The PDK used here is IHP SG13G2 with a modified .lib file: the timing, capacitance and power values were changed, while the .lef, .gds and wire RC files are unchanged. All results below are for the modified .lib, and differ from what the original PDK gives.

<file path="config.mk">
export PLATFORM = ihp-sg13g2
export DESIGN_NAME = instr_fetch
export DESIGN_NICKNAME = d
export VERILOG_FILES = /design/src/rtl/instr_fetch.sv
export SDC_FILE = /design/constraint.sdc
export NUM_CORES = 1
export LEC_CHECK = 0
export BUFFER_PORTS_ARGS = -buffer_cell sg13g2_buf_1
export CAP_MARGIN = 20
export CORE_MARGIN = 25
export CORE_UTILIZATION = 34
export DETAILED_ROUTE_END_ITERATION = 8
export GPL_ROUTABILITY_DRIVEN = 0
export HOLD_SLACK_MARGIN = 0.15
export LIB_FILES = /design/modified/sg13g2_stdcell_typ_1p20V_25C.lib
export PLACE_DENSITY = 0.57
export SYNTH_ARGS = -nofsm -noshare
export SYNTH_HDL_FRONTEND = slang
export SYNTH_SLANG_ARGS = --single-unit
</file>
<file path="constraint.sdc">
create_clock -name clk -period 1.4 [get_ports clk]
set_input_delay 0.14 -clock clk [delete_from_list [all_inputs] [get_ports clk]]
set_output_delay 0.14 -clock clk [all_outputs]
set_load 0.02 [all_outputs]
</file>
<file path="src/rtl/instr_fetch.sv">
// Instruction fetch stage and IF/ID register. A skid buffer holds a word returned
// during a decode stall, and a jr redirect drains any stale in-flight response.
module instr_fetch #(
    parameter logic [31:0] RESET_PC = 32'h0000_0000,
    parameter logic [31:0] NOP_INS  = 32'h0000_0000
) (
    input  logic        clk,
    input  logic        rst_n,
    input  logic        stall,
    input  logic        jr,
    input  logic [31:0] jr_target,
    output logic        imem_req,
    output logic [31:0] imem_addr,
    input  logic [31:0] imem_rdata,
    input  logic        imem_ready,
    output logic [31:0] if_id_ins,
    output logic [31:0] if_id_pc4,
    output logic        if_id_valid
);

    typedef enum logic [1:0] {
        S_FETCH,
        S_HOLD,
        S_DRAIN
    } state_t;

    state_t      state;
    state_t      next_state;
    logic [31:0] pc;
    logic [31:0] pc_plus4;
    logic [31:0] skid;
    logic        jr_take;

    // A redirect only counts when decode is actually holding a real instruction.
    assign jr_take  = jr && if_id_valid;
    assign pc_plus4 = pc + 32'd4;

    always_ff @(posedge clk or negedge rst_n) begin
        if (!rst_n) begin
            state <= S_FETCH;
        end else begin
            state <= next_state;
        end
    end

    always_comb begin
        next_state = state;
        if (jr_take) begin
            // The memory still owes a word for the old pc; swallow it before refetching.
            if (state == S_FETCH && !imem_ready) begin
                next_state = S_DRAIN;
            end else begin
                next_state = S_FETCH;
            end
        end else begin
            case (state)
                S_FETCH: if (imem_ready && stall) next_state = S_HOLD;
                S_HOLD:  if (!stall)              next_state = S_FETCH;
                S_DRAIN: if (imem_ready)          next_state = S_FETCH;
                default:                          next_state = S_FETCH;
            endcase
        end
    end

    always_comb begin
        imem_req  = rst_n && (state == S_FETCH);
        imem_addr = pc;
    end

    always_ff @(posedge clk or negedge rst_n) begin
        if (!rst_n) begin
            pc          <= {RESET_PC[31:2], 2'b00};
            skid        <= NOP_INS;
            if_id_ins   <= NOP_INS;
            if_id_pc4   <= 32'd0;
            if_id_valid <= 1'b0;
        end else if (jr_take) begin
            pc          <= jr_target & ~32'h3;
            skid        <= NOP_INS;
            if_id_ins   <= NOP_INS;
            if_id_valid <= 1'b0;
        end else begin
            case (state)
                S_FETCH: begin
                    if (imem_ready && !stall) begin
                        if_id_ins   <= imem_rdata;
                        if_id_pc4   <= pc_plus4;
                        if_id_valid <= 1'b1;
                        pc          <= pc_plus4;
                    end else if (imem_ready) begin
                        skid <= imem_rdata;
                    end else if (!stall) begin
                        if_id_ins   <= NOP_INS;
                        if_id_valid <= 1'b0;
                    end
                end
                S_HOLD: begin
                    if (!stall) begin
                        if_id_ins   <= skid;
                        if_id_pc4   <= pc_plus4;
                        if_id_valid <= 1'b1;
                        pc          <= pc_plus4;
                    end
                end
                S_DRAIN: begin
                    if_id_ins   <= NOP_INS;
                    if_id_valid <= 1'b0;
                end
                default: begin
                    if_id_valid <= 1'b0;
                end
            endcase
        end
    end

endmodule

</file>
<file path="ihp-sg13g2_excerpts/config.mk">
# From ihp-sg13g2/config.mk (excerpt)
# A value set with ?= is a default, which the design's own settings replace.
export DONT_USE_CELLS += \
sg13g2_lgcp_1 \
sg13g2_sighold \
sg13g2_slgcp_1 \
sg13g2_dfrbp_2
export IO_PLACER_V ?= Metal2
export IO_PLACER_H ?= Metal3
export MIN_ROUTING_LAYER    ?= Metal2
export MAX_ROUTING_LAYER    ?= Metal5
</file>
<file path="ihp-sg13g2_excerpts/tech.lef">
# From ihp-sg13g2/lef/sg13g2_tech.lef (excerpt)
LAYER Metal1
  TYPE ROUTING ;
  DIRECTION HORIZONTAL ;
  PITCH 0.42 ;
  WIDTH 0.16 ;
END Metal1
LAYER Metal2
  TYPE ROUTING ;
  DIRECTION VERTICAL ;
  PITCH 0.48 ;
  WIDTH 0.20 ;
END Metal2
LAYER Metal3
  TYPE ROUTING ;
  DIRECTION HORIZONTAL ;
  PITCH 0.42 ;
  WIDTH 0.20 ;
END Metal3
LAYER Metal4
  TYPE ROUTING ;
  DIRECTION VERTICAL ;
  PITCH 0.48 ;
  WIDTH 0.20 ;
END Metal4
LAYER Metal5
  TYPE ROUTING ;
  DIRECTION HORIZONTAL ;
  PITCH 0.42 ;
  WIDTH 0.20 ;
END Metal5
# From ihp-sg13g2/lef/sg13g2_stdcell.lef (excerpt)
SITE CoreSite
  CLASS CORE ;
  SIZE 0.48 BY 3.78 ;
END CoreSite
</file>
<file path="ihp-sg13g2_excerpts/setRC.tcl">
# From ihp-sg13g2/setRC.tcl (excerpt)
# Resistance in kohm and capacitance in pF, per um of wire. Final timing uses extracted values instead.
set_layer_rc -layer Metal2 -resistance 2.53519E-03 -capacitance 1.69121E-04
set_layer_rc -layer Metal3 -resistance 1.54329E-03 -capacitance 1.82832E-04
set_layer_rc -layer Metal4 -resistance 6.31424E-04 -capacitance 1.66454E-04
set_layer_rc -layer Metal5 -resistance 6.84051E-04 -capacitance 8.57431E-05
set_wire_rc -signal -resistance 2.07259E-03 -capacitance 1.73072E-04
set_wire_rc -clock -resistance 2.48603E-03 -capacitance 1.44812E-04
</file>
<file path="ihp-sg13g2_excerpts/modified/cells.lib">
/* Modified .lib (not the original IHP SG13G2 values) */
/* An excerpt, not the whole library; the values are the modified ones that the flow read. It holds,
   for a selection of cell families, the type with the most total area after synthesis (run 1). It
   also covers part of the worst setup path after layout (run 1). Delay tables are given for some
   arcs of that path, cut to the rows and columns near its slews and loads. Where several tables fit
   an arc's edges, the slowest sets its delay; tables that set no delay on this path are left out.
   The other tables are samples, cut to their first index points. Everything else is left out. */
/* /design/modified/sg13g2_stdcell_typ_1p20V_25C.lib (modified) */
library (sg13g2_stdcell_typ_1p20V_25C) {
  delay_model : table_lookup;
  capacitive_load_unit (1,pf);
  leakage_power_unit : "1pW";
  time_unit : "1ns";
  voltage_unit : "1V";
  input_threshold_pct_fall : 50;
  input_threshold_pct_rise : 50;
  nom_voltage : 1.2;
  output_threshold_pct_fall : 50;
  output_threshold_pct_rise : 50;
  slew_lower_threshold_pct_fall : 20;
  slew_lower_threshold_pct_rise : 20;
  slew_upper_threshold_pct_fall : 80;
  slew_upper_threshold_pct_rise : 80;
  power_lut_template (POWER_7x7ds1) {
    variable_1 : input_transition_time;
    variable_2 : total_output_net_capacitance;
  }
  lu_table_template (TIMING_DELAY_7x7ds1) {
    variable_1 : input_net_transition;
    variable_2 : total_output_net_capacitance;
  }
  power_lut_template (passive_POWER_7x1ds1) {
    variable_1 : input_transition_time;
  }
  cell (sg13g2_a21oi_1) {
    area : 9.072;
    cell_leakage_power : 193.466;
    pin (Y) {
      direction : "output";
      function : "!((A1*A2)+B1)";
      timing () {
        related_pin : "B1";
        timing_sense : negative_unate;
        timing_type : combinational;
        when : "(A1 * !A2)";
        cell_rise (TIMING_DELAY_7x7ds1) {
          index_1 ("0.0186, 0.0966");
          index_2 ("0.001, 0.0234");
          values ( \
            "0.0504471, 0.202785", \
            "0.0814806, 0.242956" \
          );
        }
      }
      internal_power () {
        related_pin : "B1";
        rise_power (POWER_7x7ds1) {
          index_1 ("0.0186, 0.0966");
          index_2 ("0.001, 0.0234");
          values ( \
            "0.00218273, 0.00261823", \
            "0.00212488, 0.00237601" \
          );
        }
      }
    }
    pin (A1) {
      direction : "input";
      capacitance : 0.00226044;
      rise_capacitance : 0.00223944;
      fall_capacitance : 0.00228144;
    }
    pin (A2) {
      direction : "input";
      capacitance : 0.00228712;
      rise_capacitance : 0.00232187;
      fall_capacitance : 0.00225237;
    }
    pin (B1) {
      direction : "input";
      capacitance : 0.00215872;
      rise_capacitance : 0.0022116;
      fall_capacitance : 0.00210584;
    }
  }
  cell (sg13g2_and3_1) {
    area : 12.7008;
    cell_leakage_power : 262.525;
    pin (X) {
      direction : "output";
      function : "(A*B*C)";
      timing () {
        related_pin : "A";
        timing_sense : positive_unate;
        timing_type : combinational;
        cell_rise (TIMING_DELAY_7x7ds1) {
          index_1 ("0.0186, 0.0966");
          index_2 ("0.001, 0.0234");
          values ( \
            "0.0782133, 0.143992", \
            "0.105879, 0.172102" \
          );
        }
      }
    }
    pin (A) {
      direction : "input";
      capacitance : 0.00218072;
      rise_capacitance : 0.0021746;
      fall_capacitance : 0.00218683;
    }
    pin (B) {
      direction : "input";
      capacitance : 0.00216239;
      rise_capacitance : 0.00219862;
      fall_capacitance : 0.00212617;
    }
    pin (C) {
      direction : "input";
      capacitance : 0.00216933;
      rise_capacitance : 0.00221588;
      fall_capacitance : 0.00212278;
    }
  }
  cell (sg13g2_buf_1) {
    area : 7.2576;
    cell_leakage_power : 129.071;
    pin (X) {
      direction : "output";
      function : "A";
      timing () {
        related_pin : "A";
        timing_sense : positive_unate;
        timing_type : combinational;
        cell_fall (TIMING_DELAY_7x7ds1) {
          index_1 ("0.0186, 0.0966");
          index_2 ("0.0234, 0.039");
          values ( \
            "0.137022, 0.181323", \
            "0.180513, 0.224898" \
          );
        }
      }
    }
    pin (A) {
      direction : "input";
      capacitance : 0.00205968;
      rise_capacitance : 0.00208638;
      fall_capacitance : 0.00203299;
    }
  }
  cell (sg13g2_buf_2) {
    area : 9.072;
    pin (X) {
      direction : "output";
      function : "A";
      timing () {
        related_pin : "A";
        timing_sense : positive_unate;
        timing_type : combinational;
        cell_fall (TIMING_DELAY_7x7ds1) {
          index_1 ("0.0966, 0.174, 0.3294");
          index_2 ("0.001, 0.0468, 0.078");
          values ( \
            "0.123607, 0.203389, 0.248122", \
            "0.153901, 0.236102, 0.281029", \
            "0.196639, 0.284883, 0.329736" \
          );
        }
      }
    }
    pin (A) {
      direction : "input";
      capacitance : 0.00238353;
      rise_capacitance : 0.00242333;
      fall_capacitance : 0.00234372;
    }
  }
  cell (sg13g2_dfrbpq_1) {
    area : 48.9888;
    cell_leakage_power : 510.516;
    pin (Q) {
      direction : "output";
      function : "IQ";
      timing () {
        related_pin : "CLK";
        timing_sense : non_unate;
        timing_type : rising_edge;
        cell_rise (TIMING_DELAY_7x7ds1) {
          index_1 ("0.0186, 0.0966");
          index_2 ("0.001, 0.0234");
          values ( \
            "0.131302, 0.186107", \
            "0.162862, 0.21815" \
          );
        }
      }
    }
    pin (CLK) {
      direction : "input";
      capacitance : 0.00268659;
      rise_capacitance : 0.00288027;
      fall_capacitance : 0.00246063;
      internal_power () {
        rise_power (passive_POWER_7x1ds1) {
          index_1 ("0.0186, 0.0966");
          values ( \
            "0.0115991, 0.0111935" \
          );
        }
      }
    }
    pin (D) {
      direction : "input";
      capacitance : 0.00137703;
      rise_capacitance : 0.00136724;
      fall_capacitance : 0.00138683;
    }
    pin (RESET_B) {
      direction : "input";
      capacitance : 0.00493406;
      rise_capacitance : 0.00494369;
      fall_capacitance : 0.00492603;
    }
    ff (IQ,IQN) {
      clear : "RESET_B'";
      clocked_on : "CLK";
      next_state : "D";
    }
  }
  cell (sg13g2_inv_1) {
    area : 5.4432;
    cell_leakage_power : 83.7943;
    pin (Y) {
      direction : "output";
      function : "!(A)";
      timing () {
        related_pin : "A";
        timing_sense : negative_unate;
        timing_type : combinational;
        cell_rise (TIMING_DELAY_7x7ds1) {
          index_1 ("0.0186, 0.0966");
          index_2 ("0.001, 0.0234");
          values ( \
            "0.0242663, 0.100178", \
            "0.0470034, 0.150307" \
          );
        }
      }
    }
    pin (A) {
      direction : "input";
      capacitance : 0.00283878;
      rise_capacitance : 0.00289001;
      fall_capacitance : 0.00278755;
    }
  }
  cell (sg13g2_mux2_1) {
    area : 18.144;
    cell_leakage_power : 251.266;
    pin (X) {
      direction : "output";
      function : "(!S*A0)+(S*A1)";
      timing () {
        related_pin : "A0";
        timing_sense : positive_unate;
        timing_type : combinational;
        cell_fall (TIMING_DELAY_7x7ds1) {
          index_1 ("0.0186, 0.0966");
          index_2 ("0.001, 0.0234, 0.039");
          values ( \
            "0.0991291, 0.175048, 0.213275", \
            "0.131359, 0.20839, 0.246807" \
          );
        }
      }
    }
    pin (A0) {
      direction : "input";
      capacitance : 0.00280836;
      rise_capacitance : 0.00285124;
      fall_capacitance : 0.00276546;
    }
    pin (A1) {
      direction : "input";
      capacitance : 0.00291346;
      rise_capacitance : 0.00295617;
      fall_capacitance : 0.00287074;
    }
    pin (S) {
      direction : "input";
      capacitance : 0.00510081;
      rise_capacitance : 0.00514756;
      fall_capacitance : 0.00505407;
    }
  }
  cell (sg13g2_nand2_1) {
    area : 7.2576;
    cell_leakage_power : 158.429;
    pin (Y) {
      direction : "output";
      function : "!(A*B)";
      timing () {
        related_pin : "B";
        timing_sense : negative_unate;
        timing_type : combinational;
        cell_rise (TIMING_DELAY_7x7ds1) {
          index_1 ("0.0186, 0.0966, 0.174");
          index_2 ("0.001, 0.0234, 0.039");
          values ( \
            "0.0243608, 0.083018, 0.122853", \
            "0.0480577, 0.122795, 0.163772", \
            "0.0606629, 0.154652, 0.200057" \
          );
        }
      }
      internal_power () {
        related_pin : "B";
        rise_power (POWER_7x7ds1) {
          index_1 ("0.0186, 0.0966");
          index_2 ("0.001, 0.0234, 0.039");
          values ( \
            "0.00201406, 0.00216639, 0.00214091", \
            "0.00185655, 0.00202584, 0.0020312" \
          );
        }
      }
    }
    pin (A) {
      direction : "input";
      capacitance : 0.00271277;
      rise_capacitance : 0.00275198;
      fall_capacitance : 0.00267357;
    }
    pin (B) {
      direction : "input";
      capacitance : 0.00279943;
      rise_capacitance : 0.00291027;
      fall_capacitance : 0.00268859;
    }
  }
  cell (sg13g2_nor2_1) {
    area : 7.2576;
    cell_leakage_power : 89.5574;
    pin (Y) {
      direction : "output";
      function : "!(A+B)";
      timing () {
        related_pin : "B";
        timing_sense : negative_unate;
        timing_type : combinational;
        cell_fall (TIMING_DELAY_7x7ds1) {
          index_1 ("0.0966, 0.174, 0.3294");
          index_2 ("0.001, 0.0234");
          values ( \
            "0.0440604, 0.122177", \
            "0.0556345, 0.15724", \
            "0.0702466, 0.20967" \
          );
        }
      }
    }
    pin (A) {
      direction : "input";
      capacitance : 0.00258458;
      rise_capacitance : 0.00256035;
      fall_capacitance : 0.0026088;
    }
    pin (B) {
      direction : "input";
      capacitance : 0.0024812;
      rise_capacitance : 0.00254385;
      fall_capacitance : 0.00241854;
    }
  }
  cell (sg13g2_o21ai_1) {
    area : 9.072;
    cell_leakage_power : 195.026;
    pin (Y) {
      direction : "output";
      function : "!((A1+A2)*B1)";
      timing () {
        related_pin : "A1";
        timing_sense : negative_unate;
        timing_type : combinational;
        cell_rise (TIMING_DELAY_7x7ds1) {
          index_1 ("0.0186, 0.0966");
          index_2 ("0.001, 0.0234");
          values ( \
            "0.078873, 0.26388", \
            "0.112511, 0.302118" \
          );
        }
      }
    }
    pin (A1) {
      direction : "input";
      capacitance : 0.00266352;
      rise_capacitance : 0.0027367;
      fall_capacitance : 0.00259035;
    }
    pin (A2) {
      direction : "input";
      capacitance : 0.00263907;
      rise_capacitance : 0.00278676;
      fall_capacitance : 0.00249139;
    }
    pin (B1) {
      direction : "input";
      capacitance : 0.00253561;
      rise_capacitance : 0.0026067;
      fall_capacitance : 0.00246452;
    }
  }
  cell (sg13g2_or4_1) {
    area : 14.5152;
    cell_leakage_power : 194.851;
    pin (X) {
      direction : "output";
      function : "(A+B+C+D)";
      timing () {
        related_pin : "A";
        timing_sense : positive_unate;
        timing_type : combinational;
        cell_rise (TIMING_DELAY_7x7ds1) {
          index_1 ("0.0186, 0.0966");
          index_2 ("0.001, 0.0234, 0.039");
          values ( \
            "0.070252, 0.142679, 0.188631", \
            "0.115055, 0.187323, 0.233291" \
          );
        }
      }
    }
    pin (A) {
      direction : "input";
      capacitance : 0.00225143;
      rise_capacitance : 0.00226289;
      fall_capacitance : 0.00223997;
    }
    pin (B) {
      direction : "input";
      capacitance : 0.00217252;
      rise_capacitance : 0.00220306;
      fall_capacitance : 0.00214199;
    }
    pin (C) {
      direction : "input";
      capacitance : 0.00214402;
      rise_capacitance : 0.00218837;
      fall_capacitance : 0.00209968;
    }
    pin (D) {
      direction : "input";
      capacitance : 0.00207259;
      rise_capacitance : 0.00216332;
      fall_capacitance : 0.00198187;
    }
  }
  cell (sg13g2_tielo) {
    area : 7.2576;
    cell_leakage_power : 100.656;
    pin (L_LO) {
      direction : "output";
      function : "0";
    }
  }
  cell (sg13g2_xnor2_1) {
    area : 14.5152;
    cell_leakage_power : 381.743;
    pin (Y) {
      direction : "output";
      function : "!(A^B)";
      timing () {
        related_pin : "A";
        timing_sense : non_unate;
        timing_type : combinational;
        cell_rise (TIMING_DELAY_7x7ds1) {
          index_1 ("0.0186, 0.0966");
          index_2 ("0.001, 0.0234");
          values ( \
            "0.0407971, 0.139811", \
            "0.0614534, 0.163937" \
          );
        }
      }
    }
    pin (A) {
      direction : "input";
      capacitance : 0.00444121;
      rise_capacitance : 0.00446743;
      fall_capacitance : 0.00441499;
    }
    pin (B) {
      direction : "input";
      capacitance : 0.00401976;
      rise_capacitance : 0.00403659;
      fall_capacitance : 0.00400294;
    }
  }
}
</file>
The following results are with the modified .lib, not the original.
Cells and area after synthesis (run 1), for the excerpt's cell types
Instances and area: dfrbpq_1 (count 127, area of all instances 6221.6 sq um); a21oi_1 (count 93, area of all instances 843.7 sq um); nand2_1 (count 102, area of all instances 740.3 sq um); xnor2_1 (count 48, area of all instances 696.7 sq um); nor2_1 (count 81, area of all instances 587.9 sq um); buf_1 (count 45, area of all instances 326.6 sq um); o21ai_1 (count 27, area of all instances 244.9 sq um); buf_2 (count 8, area of all instances 72.6 sq um); and3_1 (count 5, area of all instances 63.5 sq um); mux2_1 (count 3, area of all instances 54.4 sq um); or4_1 (count 2, area of all instances 29.0 sq um); inv_1 (count 5, area of all instances 27.2 sq um); tielo (count 1, area of all instances 7.3 sq um); types not in the excerpt (17) (count 134, area of all instances 1726.1 sq um); all cells (count 681, area of all instances 11641.8 sq um).

Worst setup path after layout (run 1), arc by arc
Loads are pin plus wire capacitance. Wire resistance can move a delay away from a plain table lookup.

Kind: input -> register. Input arrival: 0.1400 ns.

Arc by arc: dlygate4sd3_1 (pins A to X, edge in and out fall to fall, input wire delay 0.0001 ns, input slew 0.0002 ns, fanout 1, load capacitance 0.0056 pF, cell delay 0.4634 ns); buf_1 (pins A to X, edge in and out fall to fall, input wire delay 0.0001 ns, input slew 0.0560 ns, fanout 5, load capacitance 0.0261 pF, cell delay 0.1652 ns); buf_2 (pins A to X, edge in and out fall to fall, input wire delay 0.0004 ns, input slew 0.1104 ns, fanout 3, load capacitance 0.0140 pF, cell delay 0.1517 ns); mux2_1 (pins A0 to X, edge in and out fall to fall, input wire delay 0.0001 ns, input slew 0.0458 ns, fanout 1, load capacitance 0.0030 pF, cell delay 0.1170 ns); nand2_1 (pins B to Y, edge in and out fall to rise, input wire delay 0.0000 ns, input slew 0.0361 ns, fanout 2, load capacitance 0.0080 pF, cell delay 0.0490 ns); buf_1 (pins A to X, edge in and out rise to rise, input wire delay 0.0001 ns, input slew 0.0504 ns, fanout 8, load capacitance 0.0404 pF, cell delay 0.2239 ns); buf_1 (pins A to X, edge in and out rise to rise, input wire delay 0.0009 ns, input slew 0.2155 ns, fanout 8, load capacitance 0.0303 pF, cell delay 0.2518 ns); nor2_1 (pins B to Y, edge in and out rise to fall, input wire delay 0.0004 ns, input slew 0.1651 ns, fanout 1, load capacitance 0.0032 pF, cell delay 0.0638 ns); a21oi_1 (pins B1 to Y, edge in and out fall to rise, input wire delay 0.0000 ns, input slew 0.0438 ns, fanout 1, load capacitance 0.0047 pF, cell delay 0.0861 ns).

Arrival time: 1.7140 ns. Required time: 1.7629 ns. Slack: 0.0488 ns.

The following results are with the modified .lib, not the original.
==> run summary, run 1 <==
* **run status** complete, but fails checks
* **violated checks** max-fanout violations
* **Leak Pwr** 2000 nW
* **final setup fails** 0
* **Worst Path Arrival** 1.71 ns
* **net switching fraction of the power** 24.9%
* **Area growth syn-to-layout** 35.6%
* **Max VDD drop** 0.0220 V
* **residual overflow from global routing** 0
* **number of global-route vias before repair** 6,197
* **clock tree root buffer cell** sg13g2_buf_8
* **final std cell area, no fill** 15,800 sq um
* **HPWL reported at the end of detailed placement** 21.4 mm
* **number of non-filler instances in the completed layout** 1,009
* **routed length per instance** 27.9 um
* **Ant. Diodes** 0
* **Clock Sinks** 127
* **fraction of the yosys area taken by sequential cells** 53.4%
* **number of remaining DRC errors** 0
* **Warnings, synthesis** 1
* **die height** 235 um
* **cell taking the most area after synthesis** sg13g2_dfrbpq_1
* **number of clock buffers inserted by TritonCTS** 49
* **first-iteration detailed-routing DRC count** 274
* **Tapcell Cnt** 0
* **vias per inst** 5.67
* **clock group share of total power** 30.4%
* **Psw** 3.93 mW
* **number of vias after detailed routing** 5,719
* **classification of the worst-slack hold path** reg2reg
* **critical path required time** 1.76 ns
* **global-route wire length before repair** 42.8 mm
* **nets@finish** 1,079
* **post-layout min period** 1.35 ns
* **number of distinct library cells after synthesis** 30
* **total global routing track utilization** 6.81%
* **share of power burned in combinational logic** 21.6%
* **final number of hold-violating endpoints** 0
* **post-synthesis cell count** 681
* **number of top-level pins** 167
* **number of buffers between clock root and the deepest sink** 3
* **antenna violation net count after detailed routing** 0
* **Max-Slew Margin vs Limit** 88.8%
* **Period Utilization, post-route** 96.5%
* **cell types occupying the most area after synthesis** sg13g2_dfrbpq_1 53%, sg13g2_a21oi_1 7.2%, sg13g2_nand2_1 6.4%
* **clock tree from TritonCTS** built
* **Clock transition at path regs** 0.03 ns
* **overall die area** 55,200 sq um
* **maximum achievable frequency** 740 MHz
* **fraction of final layout cells sized beyond drive strength 1** 10.1%
* **total instance count after detailed placement** 889
* **count of state elements after synthesis** 127
* **Clock H-tree levels** 5
* **Routed WL** 28.1 mm
* **setup repair after global routing missed its margin** yes
* **crit path capture type** flip-flop
* **Post-Route Utilization** 47.2%
* **Site Rows** 48
* **fraction of synthesized cell area taken by the top area cell type** 53.4%
* **CP Class** in2reg
* **Die Span X** 235 um
* **RR Startpoint** state[1]
* **number of search-and-repair iterations in the first detailed-routing pass** 4
* **largest net degree at the start of global routing** 17
* **final clock skew** 0.00976 ns
* **starting density of the core** 34.8%
* **initial antenna violation count** 0
* **placement-stage cell area** 13,100 sq um
* **worst-skew pair later-pin latency** 0.47 ns
* **sort of element at the start of the critical path** input pin
* **largest fanout on the critical path** 8
* **CORE AREA** 33,400 sq um
* **max-fanout violation count** 1
* **portion of total power attributed to sequential cells** 48.0%
* **number of port buffers** 160
* **beginning of the critical path** stall
* **max cap viols** 0
* **hold path startpoint** skid[22]
* **max-slew violation total from the final report** 0
* **most instantiated flip-flop cell in the synthesis netlist** sg13g2_dfrbpq_1
* **Mean Syn Cell Area** 17.1 sq um
* **power density normalized to cell area** 1000 nW/um^2
* **worst slew pin tran** 0.281 ns
* **internal power contribution** 11.9 mW
* **summed instance area of the synthesized netlist** 11,600 sq um
* **Worst Hold Margin** 0.261 ns
## state kept, by name (all words and copies together) (netlist names)
| name | count |
|---|---|
| if_id_ins | 32 |
| if_id_pc4 | 30 |
| if_id_valid | 1 |
| imem_addr | 30 |
| skid | 32 |
| state | 2 |
## synthesized netlist by cell type, types with 6 or more instances
| master | n |
|---|---|
| sg13g2_and2_1 | 6 |
| sg13g2_nand4_1 | 8 |
| sg13g2_buf_4 | 6 |
| sg13g2_nor2_1 | 81 |
| sg13g2_o21ai_1 | 27 |
| sg13g2_nor4_2 | 8 |
| sg13g2_buf_2 | 8 |
| sg13g2_buf_1 | 45 |
| sg13g2_xor2_1 | 12 |
| sg13g2_dfrbpq_1 | 127 |
| sg13g2_a22oi_1 | 33 |
| sg13g2_nand3_1 | 16 |
| sg13g2_buf_8 | 8 |
| sg13g2_nand2_1 | 102 |
| sg13g2_a21oi_1 | 93 |
| sg13g2_nor3_1 | 17 |
| sg13g2_xnor2_1 | 48 |
## timing repair
item	4_1_cts	5_1_grt
hold buffers	68	0
resized for setup	1	11
setup endpoints to repair	1	25
hold endpoints to repair	104	0
setup buffers	0	2
pin swaps	0	2
## logic make-up (layout without fill, tap and decap cells)
| logic type | after synthesis | count (layout) | share of synthesized area (%) |
|---|---|---|---|
| flip-flops | 127 | 127 | 53.4 |
| XOR/XNOR | 60 | 60 | 7.48 |
| AND/OR/NAND/NOR | 260 | 260 | 18.9 |
| other | 1 | 4 | 0.0623 |
| buffers and inverters | 74 | 399 | 6.81 |
| multiplexers | 3 | 3 | 0.468 |
| AO/OA/AOI/OAI | 156 | 156 | 12.8 |
## final cells by class
type / instances / area [sq um]
clock inverters: 1 / 5.44
repair buffers: 344 / 3350
fillers: 1948 / 17700
multi-input cells: 479 / 4660
flip-flops and latches: 127 / 6220
tie cells: 4 / 29.0
inverters: 5 / 27.2
clock buffers: 49 / 1500
## power groups by stage
stage               Clock [mW]  Combinational [mW]  Sequential [mW]
floorplan                    0                1.50             8.15
global placement             0                3.32             7.61
detailed placement           0                3.33             7.64
CTS                       4.87                3.48             7.60
global route              5.06                3.80             7.71
finish                    4.80                3.41             7.59
## worst paths after layout
path	endpoint	slack, ns	cells past startpoint
worst max-delay path	if_id_ins[26]	0.05	9
worst min-delay path	skid[22]	0.26	2
worst max register to register	skid[3]	0.10	5
worst min register to register	skid[22]	0.26	2
max in group asynchronous	skid[27]	0.45	5
min in group asynchronous	imem_addr[6]	0.51	3
## stage by stage
| stage | setup slack (ns) | TNS, ns | power (mW) |
|---|---|---|---|
| after detailed placement | 0.00284 | 0 | 11.0 |
| after CTS | 0.0361 | 0 | 15.9 |
| after global placement | 0.0109 | 0 | 10.9 |
| after global routing | -0.0233 | -0.0888 | 16.6 |
| final | 0.0488 | 0 | 15.8 |
| after floorplan | 0.0470 | 0 | 9.66 |
## layout by cell type (no fill, tap or decap), drive strengths merged, types with 5 or more instances in the layout
master       count
nor3            17
dfrbpq         127
nor2            81
buf            325
inv              6
nand4            8
xor2            12
nand3           16
a22oi           33
o21ai           27
dlygate4sd3     68
and2             6
xnor2           48
a21oi           96
nor4            12
nand2          104
and3             5
## routing by layer
layer | global-route usage [%] | part of all wire, % | wire (um) | vias to the layer above
Metal1 | - | - | - | 3062
Metal2 | 17.3 | 56 | 15800 | 2608
Metal3 | 10.6 | 43 | 12100 | 47
Metal4 | 0.0396 | 0.82 | 231 | 2
Metal5 | 0 | 0.014 | 4 | -
## worst max-delay path: stages
cell and delay, ns:
sg13g2_dlygate4sd3_1 0.46, sg13g2_buf_1 0.17, sg13g2_buf_2 0.15, sg13g2_mux2_1 0.12, sg13g2_nand2_1 0.05, sg13g2_buf_1 0.22, sg13g2_buf_1 0.25, sg13g2_nor2_1 0.06
sg13g2_a21oi_1 0.09
Note: power is estimated with default switching activity, not from simulation.
==> run 2: changes to the inputs <==
--- a/config.mk
+++ b/config.mk
@@ -7,12 +7,11 @@
 export LEC_CHECK = 0
 export BUFFER_PORTS_ARGS = -buffer_cell sg13g2_buf_1
 export CAP_MARGIN = 20
-export CORE_MARGIN = 25
 export CORE_UTILIZATION = 34
 export DETAILED_ROUTE_END_ITERATION = 8
-export GPL_ROUTABILITY_DRIVEN = 0
 export HOLD_SLACK_MARGIN = 0.15
 export LIB_FILES = /design/modified/sg13g2_stdcell_typ_1p20V_25C.lib
+export MAX_ROUTING_LAYER = Metal4
 export PLACE_DENSITY = 0.57
 export SYNTH_ARGS = -nofsm -noshare
 export SYNTH_HDL_FRONTEND = slang
The following results are with the modified .lib, not the original.
==> run 2 against run 1 <==
  * The run still ends with max-fanout violations unresolved
  * Largest cell class unchanged
  * Critical endpoint is now skid[29]
  * Final area decreased by 0.51%
  * Non-clock buffer count shrank 5
  * Sequential power barely moved
  * Final cell count down 0.50%
  * Maximum frequency is 1.9% higher
  * Clock power barely moved
  * Hold slack worse by 0.0013 ns
  * Critical path type unchanged
  * Highest routed layer is now Metal4
  * Wire length down 7.0%
==> run summary, run 2 (synthesis results as in run 1) <==
* **post-layout total power** 15.7 mW
* **final setup slack of the worst path** 0.0741 ns
* **Worst Hold Margin** 0.260 ns
* **Metal4 Wirelength** 288 um
* **number of vias after detailed routing** 5,605
* **final estimated routing congestion in global placement** 0.634
* **Die Span X** 220 um
* **clock tree root buffer cell** sg13g2_buf_8
* **total global routing track utilization** 10.1%
* **first-iteration detailed-routing DRC count** 163
* **nets@finish** 1,074
* **routed length per instance** 26.1 um
* **CP Class** in2reg
* **Filler Cells Inserted** 1,969
* **Worst Path Arrival** 1.68 ns
* **critical path required time** 1.76 ns
* **violated checks** max-fanout violations
* **number of clock buffers inserted by TritonCTS** 49
* **CORE AREA** 33,400 sq um
* **crit path capture type** flip-flop
* **initial antenna violation count** 0
* **final number of hold-violating endpoints** 0
* **Area growth syn-to-layout** 35.0%
* **max-fanout violation count** 1
* **Post-Route Utilization** 47.0%
* **net switching fraction of the power** 24.4%
* **final setup fails** 0
* **Site Rows** 48
* **largest fanout on the critical path** 6
* **Clock transition at path regs** 0.03 ns
* **sort of element at the start of the critical path** input pin
* **clock tree from TritonCTS** built
* **largest net degree at the start of global routing** 17
* **maximum achievable frequency** 754 MHz
* **worst-skew pair later-pin latency** 0.47 ns
* **detailed-routing wirelength on Metal2** 14.5 mm
* **number of top-level pins** 167
* **Tapcell Cnt** 0
* **Clock H-tree levels** 5
* **fraction of final layout cells sized beyond drive strength 1** 9.86%
* **residual overflow from global routing** 0
* **clock group share of total power** 30.5%
* **commonest cells after routing, fill and taps aside** 238 x sg13g2_buf_1, 127 x sg13g2_dfrbpq_1, 102 x sg13g2_nand2_1
* **number of port buffers** 160
* **Period Utilization, post-route** 94.7%
* **Clock Sinks** 127
* **Leak Pwr** 2010 nW
* **overall die area** 48,400 sq um
* **power density normalized to cell area** 999 nW/um^2
* **Psw** 3.83 mW
* **setup total negative slack** 0 ns
* **Ant. Diodes** 0
* **Routed WL** 26.2 mm
* **most common cell after layout, fill and taps aside** sg13g2_buf_1
* **worst slew pin tran** 0.306 ns
* **run status** complete, but fails checks
* **number of global-route vias before repair** 6,043
* **post-layout min period** 1.33 ns
* **max cap viols** 0
* **portion of total power attributed to sequential cells** 48.5%
* **number of search-and-repair iterations in the first detailed-routing pass** 4
* **classification of the worst-slack hold path** reg2reg
* **antenna violation net count after detailed routing** 0
* **pre-CTS setup slack** 0.0388 ns
* **final clock skew** 0.00845 ns
* **Max VDD drop** 0.0166 V
* **Regs by FF count** if_id_ins: 32 flops, skid: 32 flops
* **starting density of the core** 34.8%
* **number of buffers between clock root and the deepest sink** 3
* **max-slew violation total from the final report** 0
* **number of remaining DRC errors** 0
* **setup repair after global routing missed its margin** no
* **HPWL reported at the end of detailed placement** 19.7 mm
* **global-route wire length before repair** 40.8 mm
* **vias per inst** 5.58
* **Max-Slew Margin vs Limit** 87.8%
* **routed length on Metal3** 11.4 mm
* **die height** 220 um
* **share of power burned in combinational logic** 21.0%
* **internal power contribution** 11.9 mW
## run 2: area by class of cell
type / instances / area [sq um] / area share [%]
Multi-Input combinational cell: 479 / 4640 / 29.6
Inverter: 5 / 27.2 / 0.173
Clock inverter: 1 / 5.44 / 0.0346
Clock buffer: 49 / 1500 / 9.57
Tie cell: 4 / 29.0 / 0.185
Timing Repair Buffer: 339 / 3280 / 20.9
Sequential cell: 127 / 6220 / 39.6
## run 2: final timing paths
check	from	to	slack, ns	cells after the start
worst max-delay path	stall	skid[29]	0.07	6
worst max register to register	state[1]	skid[29]	0.09	5
min in group asynchronous	rst_n	if_id_pc4[19]	0.49	3
max in group asynchronous	rst_n	imem_addr[5]	0.44	5
worst min-delay path	skid[28]	skid[28]	0.26	2
worst min register to register	skid[28]	skid[28]	0.26	2
## run 2: power by group through the flow
stage	sequential [mW]	combinational (mW)	clock (mW)
after global routing	7.75	3.68	5.02
after floorplan	8.15	1.50	0
final	7.61	3.30	4.78
after CTS	7.64	3.36	4.84
after global placement	7.68	3.18	0
after detailed placement	7.68	3.22	0
## run 2: per-stage QoR
stage               cell area [sq um]  cells
floorplan                       11700    684
global placement                13000    884
detailed placement              13000    884
CTS                             15700   1003
global route                    15700   1004
finish                          15700   1004
## run 2: repair_timing
item,4_1_cts,5_1_grt
resized for setup,0,8
endpoints found under the hold margin,107,0
hold buffers,69,0
endpoints found under the setup margin,0,30
setup buffers,0,2
## run 2: layer usage
metal / share of wire, % / track usage, % / up-vias
Metal4: 1.1 / 0 / 0
Metal1: - / - / 3053
Metal2: 55 / 18.0 / 2506
Metal3: 44 / 11.8 / 46
Metal5: 0 / - / -
## run 2: worst max-delay path, cell delays in order
cell and delay [ns]:
sg13g2_dlygate4sd3_1 0.54, sg13g2_buf_1 0.17, sg13g2_and3_2 0.19, sg13g2_nand2_1 0.06, sg13g2_dlygate4sd3_1 0.49, sg13g2_a21oi_1 0.08
==> run 3: changes to the inputs <==
--- a/config.mk
+++ b/config.mk
@@ -9,6 +9,7 @@
 export CAP_MARGIN = 20
 export CORE_UTILIZATION = 34
 export DETAILED_ROUTE_END_ITERATION = 8
+export GPL_TIMING_DRIVEN = 0
 export HOLD_SLACK_MARGIN = 0.15
 export LIB_FILES = /design/modified/sg13g2_stdcell_typ_1p20V_25C.lib
 export MAX_ROUTING_LAYER = Metal4
The following results are with the modified .lib, not the original.
==> run 3 against run 2 <==
  * The run still ends with max-fanout violations unresolved
  * Critical endpoint is now imem_addr[21]
  * Utilization rose by 1.9 points
  * Total power rose by 2.4%
  * Largest power group unchanged
  * Non-clock buffer count rose by 26
  * Hold slack got worse by 0.097 ns
  * Critical path depth rose by 3
  * Highest routed layer unchanged
  * Largest cell class unchanged
==> run summary, run 3 (synthesis results as in run 1) <==
* **run status** complete, but fails checks
* **violated checks** max-fanout violations
* **RR Startpoint** imem_addr[6]
* **total global routing track utilization** 11.7%
* **sort of element at the start of the critical path** flip-flop
* **logic depth of the worst register-to-register path** 9
* **Clock transition at path regs** 0.03 ns
* **Routed WL** 30.5 mm
* **initial antenna violation count** 0
* **hold path startpoint** jr
* **net switching fraction of the power** 25.0%
* **Site Rows** 48
* **Ant. Diodes** 0
* **share of power burned in combinational logic** 22.3%
* **Metal4 Usage GRT** 0.0727%
* **clock tree from TritonCTS** built
* **fraction of final layout cells sized beyond drive strength 1** 14.5%
* **largest fanout on the critical path** 8
* **grt peak-use layer** Metal2
* **HPWL reported at the end of detailed placement** 22.7 mm
* **nets@finish** 1,100
* **routed length per instance** 29.6 um
* **worst-skew pair later-pin latency** 0.47 ns
* **number of clock buffers inserted by TritonCTS** 49
* **first-iteration detailed-routing DRC count** 241
* **die height** 220 um
* **Die Span X** 220 um
* **commonest cells after routing, fill and taps aside** 231 x sg13g2_buf_1, 122 x sg13g2_dfrbpq_1, 102 x sg13g2_nand2_1
* **Filler Cells Inserted** 1,952
* **number of buffers between clock root and the deepest sink** 3
* **final clock skew** 0.00632 ns
* **routing usage on Metal3** 13.8%
* **max-slew violation total from the final report** 0
* **global-route wire length before repair** 46.2 mm
* **Max-Slew Margin vs Limit** 87.4%
* **number of top-level pins** 167
* **number of global-route vias before repair** 6,363
* **post-layout total power** 16.1 mW
* **Worst Hold Margin** 0.163 ns
* **antenna violation net count after detailed routing** 0
* **final setup fails** 0
* **vias per inst** 5.77
* **overall die area** 48,400 sq um
* **worst slew pin tran** 0.315 ns
* **crit path capture type** flip-flop
* **post-layout min period** 1.37 ns
* **GRT Metal2 Usage** 20.6%
* **Tapcell Cnt** 0
* **clock tree root buffer cell** sg13g2_buf_8
* **setup repair after global routing missed its margin** yes
* **internal power contribution** 12.0 mW
* **Clock Sinks** 127
* **Area growth syn-to-layout** 40.4%
* **worst min-delay path endpoint** if_id_valid
* **worst reg2reg endpoint** imem_addr[21]
* **final estimated routing congestion in global placement** 0.638
* **portion of total power attributed to sequential cells** 47.7%
* **CORE AREA** 33,400 sq um
* **number of remaining DRC errors** 0
* **number of port buffers** 159
* **Leak Pwr** 1940 nW
* **hold path depth** 5
* **number of vias after detailed routing** 5,938
* **power density normalized to cell area** 983 nW/um^2
* **residual overflow from global routing** 0
* **Post-Route Utilization** 48.9%
* **Clock H-tree levels** 5
* **Max VDD drop** 0.0135 V
* **Psw** 4.03 mW
* **clock group share of total power** 30.0%
* **max cap viols** 0
* **starting density of the core** 34.8%
* **classification of the worst-slack hold path** in2reg
* **CP Class** reg2reg
* **max-fanout violation count** 1
* **final number of hold-violating endpoints** 0
* **number of search-and-repair iterations in the first detailed-routing pass** 4
* **largest net degree at the start of global routing** 17
* **maximum achievable frequency** 730 MHz
* **most common cell after layout, fill and taps aside** sg13g2_buf_1
* **Period Utilization, post-route** 97.9%
* **slack of the worst reg-to-reg path** 0.03 ns
* **critical path required time** 1.75 ns
* **Regs by FF count** if_id_ins: 32 flops, skid: 32 flops
* **Worst Path Arrival** 1.72 ns
==> run 3: critical path, cell delays in order, from the launching register on <==
cell and delay [ns]:
sg13g2_dfrbpq_2 0.16, sg13g2_buf_8 0.08, sg13g2_nand3_1 0.12, sg13g2_or4_1 0.26, sg13g2_buf_8 0.13, sg13g2_buf_16 0.10
sg13g2_buf_16 0.10, sg13g2_nor4_2 0.13, sg13g2_xnor2_1 0.07, sg13g2_o21ai_1 0.09
==> run 3: per-layer routing <==
layer   wire length [um]  share of wire (%)
Metal4               512                1.7
Metal5                 0                  0
Metal2             16200                 53
Metal3             13800                 45
==> run 3: power groups by stage <==
stage	Sequential [mW]	Combinational (mW)	Clock [mW]
finish	7.66	3.59	4.83
global route	7.77	3.97	5.08
CTS	7.64	3.59	4.87
detailed placement	7.63	3.49	0
global placement	7.68	3.38	0
floorplan	8.15	1.50	0
==> run 3: how the worst max path moves through the flow <==
stage               slack, ns  depth (start not counted)             to    startpoint
floorplan                0.05                          8  if_id_pc4[31]  imem_addr[3]
global placement        -2.90                          1   if_id_pc4[7]         rst_n
detailed placement      -0.46                         10  if_id_pc4[27]    imem_ready
CTS                    -0.005                          8  imem_addr[25]  imem_addr[6]
global route            -0.03                          9  if_id_pc4[31]  imem_addr[6]
finish                   0.03                          9  imem_addr[21]  imem_addr[6]
==> run 3: timing repair <==
item,in CTS,in global routing
endpoints found under the setup margin,88,100
gates resized for setup,57,42
hold endpoints to repair,97,7
hold buffers,69,2
pin swaps,7,8
setup buffers,8,9
==> run 3: layout make-up <==
| cell class | count | area, sq um | area share [%] |
|---|---|---|---|
| sequential | 127 | 6230 | 38.1 |
| multi-input combinational | 479 | 4750 | 29.0 |
| timing repair buffer | 308 | 3160 | 19.3 |
| clock buffer | 49 | 1500 | 9.20 |
| buffer | 57 | 639 | 3.91 |
| tie | 4 | 29.0 | 0.178 |
| inverter | 5 | 27.2 | 0.167 |
| clock inverter | 1 | 5.44 | 0.0333 |
==> run 3: through the flow <==
step / TNS (ns) / instance area, sq um / setup WS [ns] / std cells
floorplan: 0 / 11700 / 0.0470 / 684
global placement: -365.21 / 12800 / -2.90 / 843
detailed placement: -34.73 / 13300 / -0.459 / 905
CTS: -0.00720 / 16100 / -0.00512 / 1024
global route: -0.108 / 16300 / -0.0281 / 1030
finish: 0 / 16300 / 0.0294 / 1030
